**config.mk**
```make
export PLATFORM = ihp-sg13g2
export DESIGN_NAME = cordic_nco_front_flat
export DESIGN_NICKNAME = d
export VERILOG_FILES = /design/src/rtl/cordic_nco_front_if.sv /design/src/rtl/cordic_nco_front.sv /design/src/flat_wrapper.sv
export SDC_FILE = /design/constraint.sdc
export NUM_CORES = 1
export LEC_CHECK = 0
export BUFFER_PORTS_ARGS = -buffer_cell sg13g2_buf_2
export CAP_MARGIN = 20
export CORE_MARGIN = 24
export CORE_UTILIZATION = 45
export CTS_CLUSTER_DIAMETER = 200
export DETAILED_ROUTE_END_ITERATION = 12
export PLACE_DENSITY_LB_ADDON = 0.12
export SYNTH_ARGS = -nofsm -noshare
export SYNTH_HDL_FRONTEND = slang
export SYNTH_SLANG_ARGS = --single-unit
export TNS_END_PERCENT = 30
```
**constraint.sdc**
```tcl
create_clock -name clk -period 2.31 [get_ports clk]
set_input_delay 0.3465 -clock clk [delete_from_list [all_inputs] [get_ports clk]]
set_output_delay 0.3465 -clock clk [all_outputs]
set_load 0.02 [all_outputs]
```
**src/rtl/cordic_nco_front_if.sv**
```systemverilog
// Signal bundle between the NCO front end, its control source and the CORDIC rotator inputs.
interface cordic_nco_front_if #(
  parameter int unsigned DW = 10,
  parameter int unsigned AW = 10,
  parameter int unsigned PW = 24
);
  logic          en;
  logic [PW-1:0] fw_in;
  logic          fw_wr;
  logic [AW-1:0] phoff;
  logic [DW-1:0] amp;
  logic          sync_clr;
  logic [DW-1:0] xout;
  logic [DW-1:0] yout;
  logic [AW-1:0] aout;
  logic          vout;
  logic          wrap;

  modport master (
    output en, fw_in, fw_wr, phoff, amp, sync_clr,
    input  xout, yout, aout, vout, wrap
  );

  modport slave (
    input  en, fw_in, fw_wr, phoff, amp, sync_clr,
    output xout, yout, aout, vout, wrap
  );
endinterface

```
**src/rtl/cordic_nco_front.sv**
```systemverilog
// Phase-accumulator NCO front end: produces (x, y, angle) for a pipelined CORDIC rotator,
// folding the angle into [-pi/2, pi/2) by a pi pre-rotation (negated x).
module cordic_nco_front #(
  parameter int unsigned DW = 10,
  parameter int unsigned AW = 10,
  parameter int unsigned PW = 24
) (
  input logic               clk,
  input logic               rst_n,
  cordic_nco_front_if.slave bus
);
  localparam logic [DW-1:0] AMP_MIN  = {1'b1, {(DW-1){1'b0}}};
  localparam logic [DW-1:0] AMP_MAX  = {1'b0, {(DW-1){1'b1}}};
  localparam logic [AW-1:0] MSB_MASK = {1'b1, {(AW-1){1'b0}}};

  logic [PW-1:0] acc;
  logic [PW-1:0] fw_act;
  logic [PW-1:0] fw_pend;
  logic          pend;
  logic          w0;
  logic          w1;
  logic [AW-1:0] ph;
  logic [2:0]    vsr;
  logic [DW-1:0] xout_r;
  logic [DW-1:0] yout_r;
  logic [AW-1:0] aout_r;
  logic          wrap_r;

  logic [PW:0]   sum_c;
  logic          wrap_ev_c;
  logic          load_ok_c;
  logic          fold_c;
  logic [DW-1:0] amp_neg_c;

  // Wrap detection, fw reload permission, fold decision and saturating negate
  always_comb begin
    sum_c     = {1'b0, acc} + {1'b0, fw_act};
    wrap_ev_c = bus.en & ~bus.sync_clr & sum_c[PW];
    // an idle accumulator (fw_act == 0) never wraps, so it may take a new word at once
    load_ok_c = wrap_ev_c | (bus.en & (fw_act == '0));
    fold_c    = ph[AW-1] ^ ph[AW-2];
    amp_neg_c = (bus.amp == AMP_MIN) ? AMP_MAX : DW'(-bus.amp);
  end

  // Stage 0: phase accumulator; sync_clr overrides en and suppresses the wrap flag
  always_ff @(posedge clk or negedge rst_n) begin
    if (!rst_n) begin
      acc <= '0;
      w0  <= 1'b0;
    end else begin
      if (bus.sync_clr) begin
        acc <= '0;
      end else if (bus.en) begin
        acc <= sum_c[PW-1:0];
      end
      if (bus.en) begin
        w0 <= wrap_ev_c;
      end
    end
  end

  // Frequency word double buffer: active word only changes on a wrap
  always_ff @(posedge clk or negedge rst_n) begin
    if (!rst_n) begin
      fw_act  <= '0;
      fw_pend <= '0;
      pend    <= 1'b0;
    end else if (bus.fw_wr && load_ok_c) begin
      fw_act  <= bus.fw_in;
      fw_pend <= bus.fw_in;
      pend    <= 1'b0;
    end else if (bus.fw_wr) begin
      fw_pend <= bus.fw_in;
      pend    <= 1'b1;
    end else if (load_ok_c && pend) begin
      fw_act <= fw_pend;
      pend   <= 1'b0;
    end
  end

  // Stage 1: truncate phase and add offset
  always_ff @(posedge clk or negedge rst_n) begin
    if (!rst_n) begin
      ph <= '0;
      w1 <= 1'b0;
    end else if (bus.en) begin
      ph <= acc[PW-1 -: AW] + bus.phoff;
      w1 <= w0;
    end
  end

  // Stage 2: fold into the CORDIC convergence range; wrap is a single-cycle pulse
  always_ff @(posedge clk or negedge rst_n) begin
    if (!rst_n) begin
      aout_r <= '0;
      xout_r <= '0;
      yout_r <= '0;
      wrap_r <= 1'b0;
      vsr    <= '0;
    end else if (bus.en) begin
      aout_r <= fold_c ? (ph ^ MSB_MASK) : ph;
      xout_r <= fold_c ? amp_neg_c : bus.amp;
      yout_r <= '0;
      wrap_r <= w1;
      vsr    <= {vsr[1:0], 1'b1};
    end else begin
      wrap_r <= 1'b0;
    end
  end

  assign bus.xout = xout_r;
  assign bus.yout = yout_r;
  assign bus.aout = aout_r;
  assign bus.vout = vsr[2];
  assign bus.wrap = wrap_r;
endmodule
```
**src/flat_wrapper.sv**
```systemverilog
// flat-port wrapper written by rule: the top's interface ports become plain ports
module cordic_nco_front_flat 
#(
  parameter int unsigned DW = 10,
  parameter int unsigned AW = 10,
  parameter int unsigned PW = 24
)
  (clk, rst_n, bus_en, bus_fw_in, bus_fw_wr, bus_phoff, bus_amp, bus_sync_clr, bus_xout, bus_yout, bus_aout, bus_vout, bus_wrap);
  cordic_nco_front_if #(.DW(DW), .AW(AW), .PW(PW)) bus_i ();
  input logic clk;
  input logic rst_n;
  input wire logic [$bits(bus_i.en)-1:0] bus_en;
  input wire logic [$bits(bus_i.fw_in)-1:0] bus_fw_in;
  input wire logic [$bits(bus_i.fw_wr)-1:0] bus_fw_wr;
  input wire logic [$bits(bus_i.phoff)-1:0] bus_phoff;
  input wire logic [$bits(bus_i.amp)-1:0] bus_amp;
  input wire logic [$bits(bus_i.sync_clr)-1:0] bus_sync_clr;
  output wire logic [$bits(bus_i.xout)-1:0] bus_xout;
  output wire logic [$bits(bus_i.yout)-1:0] bus_yout;
  output wire logic [$bits(bus_i.aout)-1:0] bus_aout;
  output wire logic [$bits(bus_i.vout)-1:0] bus_vout;
  output wire logic [$bits(bus_i.wrap)-1:0] bus_wrap;
  assign bus_i.en = bus_en;
  assign bus_i.fw_in = bus_fw_in;
  assign bus_i.fw_wr = bus_fw_wr;
  assign bus_i.phoff = bus_phoff;
  assign bus_i.amp = bus_amp;
  assign bus_i.sync_clr = bus_sync_clr;
  assign bus_xout = bus_i.xout;
  assign bus_yout = bus_i.yout;
  assign bus_aout = bus_i.aout;
  assign bus_vout = bus_i.vout;
  assign bus_wrap = bus_i.wrap;
  cordic_nco_front #(.DW(DW), .AW(AW), .PW(PW)) u_core (.clk(clk), .rst_n(rst_n), .bus(bus_i));
endmodule
```
**ihp-sg13g2_excerpts/config.mk**
```make
# Some lines of ihp-sg13g2/config.mk
# The design's config.mk overrides what is set with ?=.
export DONT_USE_CELLS += \
sg13g2_lgcp_1 \
sg13g2_sighold \
sg13g2_slgcp_1 \
sg13g2_dfrbp_2
export IO_PLACER_V ?= Metal2
export IO_PLACER_H ?= Metal3
export CORE_MARGIN ?= 17.5
export PLACE_DENSITY ?= 0.65
export MIN_ROUTING_LAYER    ?= Metal2
export MAX_ROUTING_LAYER    ?= Metal5
```
**ihp-sg13g2_excerpts/tech.lef**
```lef
# Some lines of ihp-sg13g2/lef/sg13g2_tech.lef
LAYER Metal2
  TYPE ROUTING ;
  DIRECTION VERTICAL ;
  PITCH 0.48 ;
  WIDTH 0.20 ;
END Metal2
LAYER Metal3
  TYPE ROUTING ;
  DIRECTION HORIZONTAL ;
  PITCH 0.42 ;
  WIDTH 0.20 ;
END Metal3
LAYER Metal4
  TYPE ROUTING ;
  DIRECTION VERTICAL ;
  PITCH 0.48 ;
  WIDTH 0.20 ;
END Metal4
LAYER Metal5
  TYPE ROUTING ;
  DIRECTION HORIZONTAL ;
  PITCH 0.42 ;
  WIDTH 0.20 ;
END Metal5
# Some lines of ihp-sg13g2/lef/sg13g2_stdcell.lef
SITE CoreSite
  CLASS CORE ;
  SIZE 0.48 BY 3.78 ;
END CoreSite
```
**ihp-sg13g2_excerpts/setRC.tcl**
```tcl
# Some lines of ihp-sg13g2/setRC.tcl
# kohm/um and pF/um, for estimates until the routed wires are extracted.
set_layer_rc -layer Metal2 -resistance 2.53519E-03 -capacitance 1.69121E-04
set_layer_rc -layer Metal3 -resistance 1.54329E-03 -capacitance 1.82832E-04
set_layer_rc -layer Metal4 -resistance 6.31424E-04 -capacitance 1.66454E-04
set_layer_rc -layer Metal5 -resistance 6.84051E-04 -capacitance 8.57431E-05
set_wire_rc -signal -resistance 2.07259E-03 -capacitance 1.73072E-04
set_wire_rc -clock -resistance 2.48603E-03 -capacitance 1.44812E-04
```
**ihp-sg13g2_excerpts/cells.lib**
```liberty
/* An excerpt, not the whole library; the values are those that the flow read. It holds, for a
   selection of cell families, the type with the most total area after synthesis of the first run.
   It also covers part of the worst setup path after synthesis of the first run. Delay tables are
   given for some arcs of that path, cut to the rows and columns near its slews and loads. Where
   several tables fit an arc's edges, the slowest sets its delay; tables that set no delay on this
   path are left out. Everything else is left out. */
/* ihp-sg13g2/lib/sg13g2_stdcell_typ_1p20V_25C.lib */
library (sg13g2_stdcell_typ_1p20V_25C) {
  delay_model : table_lookup;
  capacitive_load_unit (1,pf);
  leakage_power_unit : "1pW";
  time_unit : "1ns";
  voltage_unit : "1V";
  nom_temperature : 25;
  nom_voltage : 1.2;
  operating_conditions (sg13g2_stdcell_typ_1p20V_25C) {
    process : 1;
    temperature : 25;
    voltage : 1.2;
  }
  lu_table_template (TIMING_DELAY_7x7ds1) {
    variable_1 : input_net_transition;
    variable_2 : total_output_net_capacitance;
  }
  cell (sg13g2_a22oi_1) {
    area : 10.8486;
    pin (Y) {
      direction : "output";
      function : "!((A1*A2)+(B1*B2))";
      timing () {
        related_pin : "B1";
        timing_sense : negative_unate;
        timing_type : combinational;
        when : "(A1 * !A2)";
        cell_fall (TIMING_DELAY_7x7ds1) {
          index_1 ("0.0186, 0.0966, 0.174");
          index_2 ("0.001, 0.0234");
          values ( \
            "0.0392895, 0.132523", \
            "0.0650739, 0.169775", \
            "0.0807496, 0.201356" \
          );
        }
      }
    }
    pin (A1) {
      direction : "input";
      capacitance : 0.00310361;
      rise_capacitance : 0.00308057;
      fall_capacitance : 0.00312665;
    }
    pin (A2) {
      direction : "input";
      capacitance : 0.00309569;
      rise_capacitance : 0.00314706;
      fall_capacitance : 0.00304433;
    }
    pin (B1) {
      direction : "input";
      capacitance : 0.00303787;
      rise_capacitance : 0.00317505;
      fall_capacitance : 0.0029007;
    }
    pin (B2) {
      direction : "input";
      capacitance : 0.00301539;
      rise_capacitance : 0.00307879;
      fall_capacitance : 0.002952;
    }
  }
  cell (sg13g2_buf_8) {
    area : 23.5872;
    pin (X) {
      direction : "output";
      function : "A";
      timing () {
        related_pin : "A";
        timing_sense : positive_unate;
        timing_type : combinational;
        cell_fall (TIMING_DELAY_7x7ds1) {
          index_1 ("0.0186, 0.0966");
          index_2 ("0.001, 0.1872, 0.312");
          values ( \
            "0.0630408, 0.128584, 0.164302", \
            "0.100198, 0.166951, 0.202729" \
          );
        }
      }
    }
    pin (A) {
      direction : "input";
      capacitance : 0.00856578;
      rise_capacitance : 0.00870885;
      fall_capacitance : 0.00842272;
    }
  }
  cell (sg13g2_dfrbpq_1) {
    area : 48.9888;
    cell_leakage_power : 510.516;
    pin (Q) {
      direction : "output";
      function : "IQ";
      timing () {
        related_pin : "CLK";
        timing_sense : non_unate;
        timing_type : rising_edge;
        cell_rise (TIMING_DELAY_7x7ds1) {
          index_1 ("0.0186, 0.0966, 0.174");
          index_2 ("0.001, 0.0234");
          values ( \
            "0.156312, 0.221556", \
            "0.193883, 0.259702", \
            "0.219552, 0.28525" \
          );
        }
      }
    }
    pin (CLK) {
      direction : "input";
      capacitance : 0.00276968;
      rise_capacitance : 0.00296935;
      fall_capacitance : 0.00253673;
    }
    pin (D) {
      direction : "input";
      capacitance : 0.00141962;
      rise_capacitance : 0.00140953;
      fall_capacitance : 0.00142972;
    }
    pin (RESET_B) {
      direction : "input";
      capacitance : 0.00508666;
      rise_capacitance : 0.00509659;
      fall_capacitance : 0.00507838;
    }
    ff (IQ,IQN) {
      clear : "RESET_B'";
      clocked_on : "CLK";
      next_state : "D";
    }
  }
  cell (sg13g2_mux2_1) {
    area : 18.144;
    cell_leakage_power : 246.339;
    pin (X) {
      direction : "output";
      function : "(!S*A0)+(S*A1)";
    }
    pin (A0) {
      direction : "input";
      capacitance : 0.00278055;
      rise_capacitance : 0.00282301;
      fall_capacitance : 0.00273808;
    }
    pin (A1) {
      direction : "input";
      capacitance : 0.00288461;
      rise_capacitance : 0.0029269;
      fall_capacitance : 0.00284232;
    }
    pin (S) {
      direction : "input";
      capacitance : 0.00505031;
      rise_capacitance : 0.00509659;
      fall_capacitance : 0.00500403;
    }
  }
  cell (sg13g2_nor4_2) {
    area : 21.7728;
    pin (Y) {
      direction : "output";
      function : "!(A+B+C+D)";
      timing () {
        related_pin : "D";
        timing_sense : negative_unate;
        timing_type : combinational;
        cell_rise (TIMING_DELAY_7x7ds1) {
          index_1 ("0.0186, 0.0966");
          index_2 ("0.001, 0.0468");
          values ( \
            "0.0622659, 0.339914", \
            "0.0865372, 0.365531" \
          );
        }
      }
    }
    pin (A) {
      direction : "input";
      capacitance : 0.00575888;
      rise_capacitance : 0.00569235;
      fall_capacitance : 0.0058254;
    }
    pin (B) {
      direction : "input";
      capacitance : 0.00571716;
      rise_capacitance : 0.00569981;
      fall_capacitance : 0.0057345;
    }
    pin (C) {
      direction : "input";
      capacitance : 0.00567206;
      rise_capacitance : 0.00570015;
      fall_capacitance : 0.00564397;
    }
    pin (D) {
      direction : "input";
      capacitance : 0.00553397;
      rise_capacitance : 0.00571868;
      fall_capacitance : 0.00534926;
    }
  }
  cell (sg13g2_o21ai_1) {
    area : 9.072;
    pin (Y) {
      direction : "output";
      function : "!((A1+A2)*B1)";
      timing () {
        related_pin : "A1";
        timing_sense : negative_unate;
        timing_type : combinational;
        cell_fall (TIMING_DELAY_7x7ds1) {
          index_1 ("0.0966, 0.174, 0.3294");
          index_2 ("0.001, 0.0234");
          values ( \
            "0.0732122, 0.176555", \
            "0.089886, 0.206298", \
            "0.11147, 0.254549" \
          );
        }
      }
    }
    pin (A1) {
      direction : "input";
      capacitance : 0.00337155;
      rise_capacitance : 0.00346418;
      fall_capacitance : 0.00327892;
    }
    pin (A2) {
      direction : "input";
      capacitance : 0.0033406;
      rise_capacitance : 0.00352754;
      fall_capacitance : 0.00315366;
    }
    pin (B1) {
      direction : "input";
      capacitance : 0.00320963;
      rise_capacitance : 0.00329962;
      fall_capacitance : 0.00311964;
    }
  }
  cell (sg13g2_or4_1) {
    area : 14.5152;
    pin (X) {
      direction : "output";
      function : "(A+B+C+D)";
      timing () {
        related_pin : "A";
        timing_sense : positive_unate;
        timing_type : combinational;
        cell_fall (TIMING_DELAY_7x7ds1) {
          index_1 ("0.0186, 0.0966, 0.174");
          index_2 ("0.001, 0.0234");
          values ( \
            "0.186325, 0.273292", \
            "0.21251, 0.299456", \
            "0.231399, 0.318971" \
          );
        }
      }
    }
    pin (A) {
      direction : "input";
      capacitance : 0.00258785;
      rise_capacitance : 0.00260102;
      fall_capacitance : 0.00257468;
    }
    pin (B) {
      direction : "input";
      capacitance : 0.00249715;
      rise_capacitance : 0.00253225;
      fall_capacitance : 0.00246206;
    }
    pin (C) {
      direction : "input";
      capacitance : 0.00246439;
      rise_capacitance : 0.00251537;
      fall_capacitance : 0.00241342;
    }
    pin (D) {
      direction : "input";
      capacitance : 0.00238229;
      rise_capacitance : 0.00248657;
      fall_capacitance : 0.00227801;
    }
  }
  cell (sg13g2_xnor2_1) {
    area : 14.5152;
    cell_leakage_power : 194.767;
    pin (Y) {
      direction : "output";
      function : "!(A^B)";
    }
    pin (A) {
      direction : "input";
      capacitance : 0.00562179;
      rise_capacitance : 0.00565498;
      fall_capacitance : 0.0055886;
    }
    pin (B) {
      direction : "input";
      capacitance : 0.00508831;
      rise_capacitance : 0.00510961;
      fall_capacitance : 0.00506701;
    }
  }
}
```
**Word-level counts from Yosys, hierarchy flattened**

Cells that the tools add are included.
Widths: inputs -> output; s select.

- Output and inout bits: 32
- Word-level logic and storage cells: 45
- Bits in registers: 109
- Input bits: 49

- Mux-type cells: 14
- Eq/ne operators: 2
- Add/sub/neg operators: 3
- Bitwise operators: 7
- Reductions and logical operators: 8

Operator list:

| operator | number |
|---|---|
| $mux 24 | 7 |
| $mux 10 | 3 |
| $add 24x24->25 | 1 |
| $logic_not 24->1 | 1 |
| $add 10x10->10 | 1 |
| $eq 10x10->1 const B | 1 |
| $neg 10->10 | 1 |
| $reduce_bool 2->1 | 3 |
| $mux 1 | 4 |
| $and 1x1->1 | 3 |
| $reduce_bool 3->1 | 1 |
| $logic_and 1x1->1 | 2 |
| $ne 2x1->1 const B | 1 |
| $not 1->1 | 2 |
| $reduce_and 2->1 | 1 |
| $or 1x1->1 | 1 |
| $xor 1x1->1 | 1 |

**Longest topological paths before layout**

Gate-level depths: netlist of the first run.

- Depth in word-level cells: 8
- Mapped depth: 14
- Depth with buffers taken out: 9

**Worst setup path before layout of the first run**

OpenSTA, ideal clock, no wires.

- Path type: register to register
- Start: register u_core.fw_act[0]
- End: register u_core.fw_act[16]
- Arrival time: 1629 ps
- Stages on the path, launching flop included: 14
- Path slack: 553 ps
- Required time: 2182 ps
- Setup time: 128 ps
- Path buffers: 4
- Clock period less this slack: 1757 ps
- Cell sequence: dfrbpq_1 buf_8 a22oi_1 nor4_2 nor3_2 or4_1 buf_4 a21o_1 a22oi_1 o21ai_1 a21o_1 buf_8 buf_16 a22oi_1

- Longest elaborated chain between the ends: 6
- Elaborated cells on any way between the ends: 11
- Classes of those cells: add/sub: 1; eq/ne: 1; mux: 1; bitwise: 3; reduce/logical: 5

RTL lines:

| item | line | RTL |
|---|---|---|
| start, declared | cordic_nco_front.sv:17 | `logic [PW-1:0] fw_act;` |
| start signal, assigned | cordic_nco_front.sv:69 | `fw_act <= bus.fw_in;` |
| start signal, assigned | cordic_nco_front.sv:76 | `fw_act <= fw_pend;` |
| $add 24x24->25 / $logic_not 24->1 (equally long branches) | cordic_nco_front.sv:37, cordic_nco_front.sv:40 |  |
| $and 1x1->1 (on tied branches) | cordic_nco_front.sv:38, cordic_nco_front.sv:40 |  |
| $or 1x1->1 * | cordic_nco_front.sv:40 | `load_ok_c = wrap_ev_c \| (bus.en & (fw_act == '0));` |
| $logic_and 1x1->1 (on tied branches) | cordic_nco_front.sv:68, cordic_nco_front.sv:75 |  |
| $ne 2x1->1 (no line) / $reduce_bool 2->1 (equally long branches) | - |  |
| $reduce_and 2->1 (no line) | - |  |

Mark *: on every way between the ends. The rest lies on a longest branch, timed or not.
A chain may end at the register's enable or synchronous reset.

**Worst setup path in the final report of the first run**

- Start: register u_core.fw_act[10]
- End: register u_core.fw_act[12]

The elaborated chain is that of the path after synthesis.

**Use of the excerpt's cells after synthesis of the first run**

Cells by type:

| library cell | number | area of all instances (um^2) |
|---|---|---|
| dfrbpq_1 | 108 | 5290.8 |
| mux2_1 | 51 | 925.3 |
| xnor2_1 | 48 | 696.7 |
| o21ai_1 | 51 | 462.7 |
| a22oi_1 | 35 | 379.7 |
| buf_8 | 4 | 94.3 |
| or4_1 | 5 | 72.6 |
| nor4_2 | 2 | 43.5 |
| types not in the excerpt (29) | 476 | 4332.8 |
| total | 780 | 12298.5 |

**Worst setup path after synthesis of the first run, arc by arc**

OpenSTA, ideal clock, no wires.

- Path type: register to register
- Launch clock arrival: 0.0000 ns

Arc by arc:

| library cell | pins | transitions | input slew (ns) | load capacitance (pF) | cell delay (ns) | arrival at the output (ns) |
|---|---|---|---|---|---|---|
| dfrbpq_1 | CLK to Q | rise to rise | 0.0000 | 0.0087 | 0.1698 | 0.1698 |
| buf_8 | A to X | rise to rise | 0.0467 | 0.0210 | 0.0774 | 0.2472 |
| a22oi_1 | B1 to Y | rise to fall | 0.0253 | 0.0054 | 0.0598 | 0.3070 |
| nor4_2 | D to Y | fall to rise | 0.0677 | 0.0179 | 0.1803 | 0.4873 |
| nor3_2 | B to Y | rise to fall | 0.2117 | 0.0139 | 0.1017 | 0.5889 |
| or4_1 | A to X | fall to fall | 0.0686 | 0.0036 | 0.2130 | 0.8019 |
| buf_4 | A to X | fall to fall | 0.0439 | 0.0282 | 0.0935 | 0.8954 |
| a21o_1 | A2 to X | fall to fall | 0.0369 | 0.0090 | 0.1310 | 1.0265 |
| a22oi_1 | A1 to Y | fall to rise | 0.0456 | 0.0069 | 0.0990 | 1.1255 |
| o21ai_1 | A1 to Y | rise to fall | 0.1024 | 0.0114 | 0.1227 | 1.2482 |
| a21o_1 | A2 to X | fall to fall | 0.0912 | 0.0084 | 0.1512 | 1.3994 |
| buf_8 | A to X | fall to fall | 0.0439 | 0.0427 | 0.0898 | 1.4893 |
| buf_16 | A to X | fall to fall | 0.0322 | 0.0303 | 0.0748 | 1.5640 |
| a22oi_1 | A2 to Y | fall to rise | 0.0221 | 0.0014 | 0.0651 | 1.6292 |

- Arrival time: 1.6292 ns
- Required time: 2.1820 ns
- Path slack: 0.5528 ns

==> results of run 1 <==
-- kinds of logic after synthesis --
family	Yosys count	share of synthesized area [%]
muxes	51	7.524
DFF	108	43.02
AOI/OAI and AO/OA	146	12.47
and+or+nand+nor	292	21.44
other	1	0.05901
buffers and inverters	122	8.409
xor gates and xnor gates	60	7.081
-- state kept, by name (all words and copies together), names as in the netlist --
| name | cells |
|---|---|
| u_core.ph | 10 |
| u_core.bus.aout | 9 |
| u_core.fw_act | 24 |
| u_core.pend | 1 |
| u_core.fw_pend | 24 |
| u_core.bus.wrap | 1 |
| u_core.bus.xout | 10 |
| u_core.w0 | 1 |
| u_core.acc | 24 |
| u_core.vsr | 3 |
| u_core.w1 | 1 |
-- through the flow --
| stage | total power [mW] | setup slack (ns) | cell area, µm² |
|---|---|---|---|
| 5_1_grt | 9.079 | 0.04559 | 13440 |
| 3_3_place_gp | 6.857 | 0.3214 | 12670 |
| 2_1_floorplan | 6.385 | 0.5528 | 12370 |
| 4_1_cts | 8.560 | 0.2181 | 13440 |
| 3_5_place_dp | 6.946 | 0.2282 | 12670 |
| 6_report | 8.518 | 0.1846 | 13440 |
-- worst max-delay path, cell delays in order, from the launching register on --
cell	delay (ns)
sg13g2_dfrbpq_1	0.23
sg13g2_buf_1	0.14
sg13g2_and2_1	0.12
sg13g2_or4_1	0.15
sg13g2_o21ai_1	0.12
sg13g2_a221oi_1	0.24
sg13g2_and2_1	0.14
sg13g2_a22oi_1	0.09
sg13g2_o21ai_1	0.22
sg13g2_a21o_1	0.28
sg13g2_buf_2	0.18
sg13g2_a22oi_1	0.09
-- final cells by class --
| type | instances | area [µm²] |
|---|---|---|
| clock buffer | 17 | 749.3 |
| clock inverter | 4 | 21.77 |
| fill | 1566 | 13390 |
| inverter | 45 | 244.9 |
| multi-input combinational | 549 | 5968 |
| sequential | 108 | 5291 |
| tie | 10 | 72.58 |
| timing repair buffer | 133 | 1098 |
-- Yosys cell counts, drive strengths merged --
master  instances
a21o           18
a21oi          29
a221oi         13
a22oi          35
and2            9
and3            8
and4            2
buf            77
dfrbpq        108
inv            45
mux2           51
nand2          38
nand2b         51
nand3          26
nand3b          4
nand4          11
nor2           83
nor2b           9
nor3           15
nor4           18
o21ai          51
or2             6
or3             7
or4             5
tielo           1
xnor2          48
xor2           12
-- power by group through the flow --
| stage | registers [mW] | clock network, mW | logic [mW] |
|---|---|---|---|
| after floorplan | 3.67 | 0 | 2.71 |
| after global placement | 3.88 | 0 | 2.98 |
| after detailed placement | 3.91 | 0 | 3.04 |
| after CTS | 3.89 | 1.61 | 3.06 |
| after global routing | 3.97 | 1.68 | 3.43 |
| final | 3.88 | 1.58 | 3.06 |
-- worst max path at each step --
stage          slack (ns)           endpoint               from  depth (start not counted)
2_1_floorplan        0.55  u_core.fw_act[16]   u_core.fw_act[0]                         13
3_3_place_gp         0.32  u_core.fw_act[10]  u_core.fw_act[10]                         11
3_5_place_dp         0.23  u_core.fw_act[12]  u_core.fw_act[10]                         11
4_1_cts              0.22  u_core.fw_act[12]  u_core.fw_act[10]                         11
5_1_grt              0.05  u_core.fw_act[12]  u_core.fw_act[10]                         11
6_report             0.18  u_core.fw_act[12]  u_core.fw_act[10]                         11
-- routing by layer --
| metal | track usage [%] | wire, µm | up-vias |
|---|---|---|---|
| Metal4 | 0.1564 | 562 | 0 |
| Metal2 | 16.38 | 11590 | 2475 |
| Metal1 | - | - | 2896 |
| Metal5 | 0 | 0 | - |
| Metal3 | 12.04 | 11000 | 90 |
==> impl.org, run 1 <==
** Timing
- Max frequency :: ~470 MHz
- In this run the tightest slew margin relative to its limit is around 87%.
- Unrepaired setup endpoints after global routing :: no
- The clock arrives with 0.003815 ns of skew.
- Slew @ Worst Pin :: about 0.33 ns
- The number of max-fanout violations in the final report was 1.
- Final number of hold-violating endpoints :: 0
- For the final routed database, the setup TNS stands at 0 ns.
- Minimum clock period after layout :: 2.125 ns
- Number of setup violations in the final report :: 0
- Max-slew violation count :: 0
- Worst Hold Margin :: about 0.24 ns
- The worst path uses 92.01% of the clock period.

** Pwr
- The analysis attributes to net switching a power of around 2.7 mW.
- Pwr/cell area :: about 630 nW/µm²
- Relative contribution of sequential cells to total power :: between 40 and 50%
- The internal portion of the total power is a little under 6 mW.
- Share of total power in the clock network :: 18.6%
- Maximum vdd drop :: 7279 µV
- In this run switching power makes up a little under a third of total power.
- Combinational logic is responsible for 35.9% of the overall power.
- LEAKAGE :: 909.8 nW

** GRT
- The total overflow left after global routing is 0.
- Overall routing resource usage :: about 7%
- Entering global routing, the biggest net connects 17 pins.
- The number of antenna violations at the first check in global routing came to 0.
- The first global-routing pass estimated 37340 µm of wire.
- Number of global-route vias before repair :: 5879

** Routing
- Residual DRC count :: 0
- After detailed routing, the average wire length per cell comes to approximately 27 µm.
- Routed WL :: roughly 23000 µm
- Total number of vias :: 5461
- First-pass iteration count of the detailed router :: 4
- Number of nets with antenna violations after routing :: 0
- After detailed routing, the number of vias per cell comes to around 6.3.
- For this block, the initial DRC count from the detailed router was around 180.

** Cells and area
- Fin util :: between 50% and 60%
- Synthesis-to-layout area growth :: 9.308%
- N_diodes :: 0
- After the flow finishes, the layout carries non-filler instances totaling between 800 and 900.
- The post-route netlist has between 10 and 15% of its cells at a drive strength greater than 1.
- For this run, the post-layout net count is between 900 and 1000.
- Commonest non-fill, non-tap cell in the layout :: sg13g2_dfrbpq_1
- In the layout the commonest cells are sg13g2_dfrbpq_1, sg13g2_nor2_1, sg13g2_buf_2.

** Floorplan
- The floorplan step defined a die boundary enclosing 45510 µm².
- Core area :: ~27000 µm²
- The die is around 210 µm tall.
- During tapcell insertion the tool placed 0 well taps.
- Number of cell rows :: 43
- Starting density of the core :: 45.83%
- # IOs :: 81
- In this run the horizontal extent of the chip is 213.3 µm.

** Worst setup path
- Reg2Reg Capture Point :: u_core.fw_act[12]
- Largest fanout of any net on the critical path :: 8
- The critical path in this run is classified as reg -> reg.
- Startpoint class of the critical path :: flop
- The worst setup path is captured at a flop.
- Data required time at the worst endpoint :: approximately 2.5 ns
- The number of cells on the worst reg-to-reg path is 11.
- Data on the critical path arrives at its endpoint at between 2 and 2.5 ns.
- R2r startpoint :: u_core.fw_act[10]
- The worst register-to-register path has a setup slack of about 0.18 ns.

** Placed design
- Routability-driven placement finished with a final weighted congestion of 0.5194.
- Once detailed placement completed, the half-perimeter wirelength came to between 15000 and 20000 µm.
- In this run, placement finished with an instance count of about 850.
- Count of buffers inserted at the top-level ports :: 70

** Yosys
- Number of distinct library cell variants in the gate-level netlist after synthesis :: 37
- Post-Synthesis Cell Area :: 12300 µm²
- Cells after synthesis :: 780
- For this run, the number of Yosys warnings is 1.
- Sequential-to-total area share from yosys stat :: a little over two fifths
- Top cell type by total area after synthesis :: sg13g2_dfrbpq_1
- A synthesized cell averages approximately 16 µm².
- The top cell type by area accounts for approximately 43% of the synthesized area.
- After synthesis the netlist holds a flip-flop and latch count of 108.
- Biggest area contributors in the synthesized netlist :: sg13g2_dfrbpq_1, sg13g2_mux2_1, sg13g2_xnor2_1

** Run status
- The final reports fail on fanout limit.
- Run status :: finished, violations left

** Min path
- The worst hold path was traced through 3 stages.
- The startpoint identified for the worst hold timing path is bus_fw_in[4].
- Worst hold path type :: in -> reg
- Hold worst-path end :: u_core.fw_pend[4]

** CTS
- The number of clock buffers added by TritonCTS is 17.
- The cell sitting at the root of the clock tree is a sg13g2_buf_8.
- Number of cells upsized or downsized after cts :: 0
- Depth of the CTS H-tree :: 4
- After clock tree synthesis, the clock-pin slew on the worst setup and hold paths is 0.03 ns.
- CTS tree :: built
- CTS saw ~110 sinks.
- Maximum count of clock buffers along a single path :: 2
- CTS Hold Buffers Added :: 0
- At the later pin of the worst-skew pair, clock insertion delay measures roughly 0.3 ns.
- The number of setup buffers added after CTS is 0.

** Run
- Max-cap violations in this run came to 0.
Note: power is estimated with default switching activity, not from simulation.
==> run 2, diff against run 1 <==
Settings changed: CORE_MARGIN 24 to 35, CORE_UTILIZATION 45 to 25.
==> run 2 against run 1 <==
Net effect: the flow still finishes with violations (fanout limit); clock-buffer cell count is the same; critical path depth grew 1; clock power is essentially flat; critical endpoint is now u_core.fw_act[5]; highest routed layer unchanged; first-iteration DRC count grew 26%.
==> impl.org, run 2 (synthesis gave the netlist of run 1 again) <==
** Timing
- The number of max-fanout violations in the final report was 1 (unchanged).
- Worst slew margin relative to its limit :: 83.92% (was 87.02%)
- Number of setup violations in the final report :: 0 (unchanged)
- Max-slew violation count :: 0 (unchanged)
- The setup total negative slack is 0 ns (unchanged).
- Clk_skew :: 0.007662 ns (was 0.003815 ns)
- The final count of hold timing violations came to 0 (unchanged).
- Unrepaired setup endpoints after global routing: no (unchanged).
- The fraction of the cycle the final worst path needs is 91.85% (was 92.01%).
- The highest attainable clock frequency was 471.3 MHz (was 470.5 MHz).
- Minimum clock period after layout :: 2.122 ns (was 2.125 ns)
- The worst-margin pin slew was 0.4031 ns (was 0.3254 ns).

** Cells and area
- The count of inserted antenna diode cells is 0 (unchanged).
- Fin util :: 28.20% (was 50.09%)
- The fill cell total of the finished layout is 3256 (was 1566).
- The post-layout net count was 917 (was 913).
- Largest registers ranked by flip-flop count: u_core.acc x24, u_core.fw_act x24, u_core.fw_pend x24 (unchanged).
- Commonest non-fill, non-tap cell in the layout :: sg13g2_dfrbpq_1 (unchanged)
- The synthesis-to-layout area growth is 9.559% (was 9.308%).
- Final standard cell count with taps included and fillers excluded :: 870 (was 866)
- Fraction of layout instances using a drive strength above 1 :: 11.26% (was 11.55%)
- Commonest cells after routing, fill and taps aside :: sg13g2_dfrbpq_1, sg13g2_nor2_1, sg13g2_buf_2 (unchanged)

** Worst setup path
- Critical path cell sequence :: buf_1, a21o_1, a21oi_2, o21ai_1, a221oi_1, and2_1, a22oi_1, o21ai_1, a21o_1, buf_1, buf_4, a22oi_1 (was buf_1, and2_1, or4_1, o21ai_1, a221oi_1, and2_1, a22oi_1, o21ai_1, a21o_1, buf_2, a22oi_1)
- Data arrival time of the critical path :: 2.29 ns (about the same)
- R2r startpoint :: u_core.fw_act[10] (unchanged)
- Data required time at the worst endpoint :: 2.48 ns (about the same)
- The maximum fanout count along the critical path came to 8 (unchanged).
- The highest cell delay on the worst timing path is 0.23 ns (was 0.28 ns).
- The sort of element at the end of the critical path is a flop (unchanged).
- The critical path startpoint category is a flop (unchanged).
- Kind of cell adding the most delay to the critical path :: compound AO/OA/AOI/OAI gates (unchanged)
- The count of buffer and inverter cells on the critical path was 3 (was 2).
- The number of cells traversed by the worst register-to-register path came to 12 (was 11).
- Register-to-Register Setup Slack :: 0.19 ns (was 0.18 ns)
- Setup CP Type :: reg -> reg (unchanged)
- Reg2Reg Capture Point :: u_core.fw_act[5] (was u_core.fw_act[12])
- CP max-delay cell :: sg13g2_dfrbpq_1 (was sg13g2_a21o_1)

** Min path
- The end point of the most critical hold path is u_core.fw_pend[11] (was u_core.fw_pend[4]).
- The classification of the worst-slack hold path is in -> reg (unchanged).
- Worst hold stages :: 2 (was 3)
- Beginning of the worst hold path :: bus_fw_in[11] (was bus_fw_in[4])

** GRT
- First-pass GRT wire length :: 39740 µm (was 37340 µm)
- Number of global-route vias before repair :: 5853 (was 5879)
- Initial antenna violation count :: 0 (unchanged)
- Overall routing resource usage :: 4.083% (was 7.030%)
- Pin count of the biggest net entering global routing :: 17 (unchanged)
- Remaining Overflow, GRT :: 0 (unchanged)

** CTS
- Depth of the CTS H-tree :: 4 (unchanged)
- The buffer type at the clock tree root was sg13g2_buf_8 (unchanged).
- The clock sink count was 108 (unchanged).
- The clock latency reported for the late side of the worst-skew pair is 0.31 ns (was 0.30 ns).
- Maximum count of clock buffers along a single path :: 2 (unchanged)
- Number of cells upsized or downsized after cts :: 0 (unchanged)
- The TritonCTS clock tree was built (unchanged).
- The count of hold buffers inserted by post-cts repair is 0 (unchanged).
- Setup Buffers After CTS :: 0 (unchanged)
- The TritonCTS buffer count was 17 (unchanged).
- Clock transition at the register clock pins on the worst setup and hold paths after CTS :: 0.03 ns (about the same)

** Pwr
- The areal power density over the cells came to 636.0 nW/µm² (was 633.6 nW/µm²).
- LEAKAGE :: 2206 nW (was 909.8 nW)
- Relative contribution of sequential cells to total power :: 45.3% (was 45.5%)
- The worst-case vdd ir drop was 11920 µV (was 7279 µV).
- Share of total power in combinational logic :: 36.0% (was 35.9%)
- The switching part of the total came to 31.53% (was 31.21%).
- The cell-internal power came to 5.865 mW (was 5.859 mW).
- Share of total power in the clock network :: 18.8% (was 18.6%)
- The net switching component of the power is 2.702 mW (was 2.659 mW).

** Routing
- Total number of vias :: 5366 (was 5461)
- The wire length on Metal2 came to 12130 µm (was 11590 µm).
- Via density per instance :: 6.168 (was 6.306)
- Detail Route Metal3 WL :: 14050 µm (was 11000 µm)
- The antenna violation net count after detailed routing came to 0 (unchanged).
- The number of optimization iterations in the first detailed-route pass was 4 (unchanged).
- The detailed-route wire length per cell is 30.26 µm (was 26.73 µm).
- The overall routed net length was 26330 µm (was 23150 µm).
- The length of routed Metal4 wiring was 144 µm (was 562 µm).
- The top routing layer in use is Metal4 (unchanged).
- DRC violation total after the first TritonRoute iteration :: 225 (was 179)
- Residual DRC count :: 0 (unchanged)

** Floorplan
- Starting density of the core :: 25.74% (was 45.83%)
- Core area :: 47780 µm² (was 26840 µm²)
- Tapcell Cnt :: 0 (unchanged)
- Area enclosed by the die boundary :: 85150 µm² (was 45510 µm²)
- The count of boundary I/O pins was 81 (unchanged).
- The height of the die is 291.8 µm (was 213.3 µm).
- The width of the die is 291.8 µm (was 213.3 µm).
- Number of cell rows :: 57 (was 43)

** Run status
- Run status: finished, violations left (unchanged).
- Failing checks: fanout limit (unchanged).

** Placed design
- Final weighted congestion in routability-driven placement :: 0.5014 (was 0.5194)
- Half-perimeter wire length of the detailed placement result :: 21090 µm (was 18560 µm)
- The number of instances in the placed design was 849 (was 845).
- Count of buffers inserted at the top-level ports :: 70 (unchanged)

** Run
- Total of max-cap violations :: 0 (unchanged)
[run 2: cell types whose count changed in the layout (fill, tap and decap cells not counted)]
cell / change
sg13g2_buf_1: +6
sg13g2_buf_2: -3
sg13g2_buf_4: +1
[run 2: worst max path at each step]
stage / startpoint / end / slack (ns) / depth (start not counted)
2_1_floorplan: u_core.fw_act[0] / u_core.fw_act[16] / 0.55 / 13
3_3_place_gp: u_core.fw_act[10] / u_core.fw_act[0] / 0.29 / 12
3_5_place_dp: u_core.fw_act[10] / u_core.fw_act[0] / 0.23 / 12
4_1_cts: u_core.fw_act[10] / u_core.fw_act[0] / 0.21 / 12
5_1_grt: u_core.fw_act[10] / u_core.fw_act[3] / 0.003 / 12
6_report: u_core.fw_act[10] / u_core.fw_act[5] / 0.19 / 12
[run 2: cell type report]
| cell class | count | area [µm²] | area share [%] |
|---|---|---|---|
| Tie cell | 10 | 72.58 | 0.5386 |
| Multi-Input combinational cell | 549 | 5968 | 44.28 |
| Sequential cell | 108 | 5291 | 39.26 |
| Inverter | 45 | 244.9 | 1.818 |
| Timing Repair Buffer | 137 | 1129 | 8.375 |
| Clock inverter | 4 | 21.77 | 0.1616 |
| Clock buffer | 17 | 749.3 | 5.561 |
[run 2: metal layers]
| metal | vias to the layer above | track usage [%] |
|---|---|---|
| Metal1 | 2904 | - |
| Metal2 | 2435 | 8.373 |
| Metal3 | 27 | 7.953 |
| Metal4 | 0 | 0 |
| Metal5 | - | 0 |
[run 2: power groups by stage]
stage	registers (mW)	clock network (mW)	logic [mW]
after floorplan	3.67	0	2.71
after global placement	3.93	0	3.11
after detailed placement	3.92	0	3.11
after CTS	3.90	1.66	3.13
after global routing	3.97	1.73	3.46
final	3.88	1.61	3.08
[run 2: through the flow]
stage | setup slack (ns) | hold slack [ns] | instance area (µm²) | power (mW)
finish | 0.1884 | 0.2378 | 13480 | 8.570
global route | 0.003147 | 0.1900 | 13480 | 9.169
CTS | 0.2101 | 0.2068 | 13480 | 8.686
detailed placement | 0.2290 | 0.2740 | 12700 | 7.030
global placement | 0.2877 | 0.2750 | 12700 | 7.041
floorplan | 0.5528 | 0.2594 | 12370 | 6.385
[run 2: worst reg2reg max path, stage by stage (launching register included)]
cell and delay (ns):
sg13g2_dfrbpq_1 0.23, sg13g2_buf_1 0.12, sg13g2_a21o_1 0.12, sg13g2_a21oi_2 0.15, sg13g2_o21ai_1 0.12, sg13g2_a221oi_1 0.23, sg13g2_and2_1 0.14, sg13g2_a22oi_1 0.09
sg13g2_o21ai_1 0.22, sg13g2_a21o_1 0.23, sg13g2_buf_1 0.14, sg13g2_buf_4 0.13, sg13g2_a22oi_1 0.07
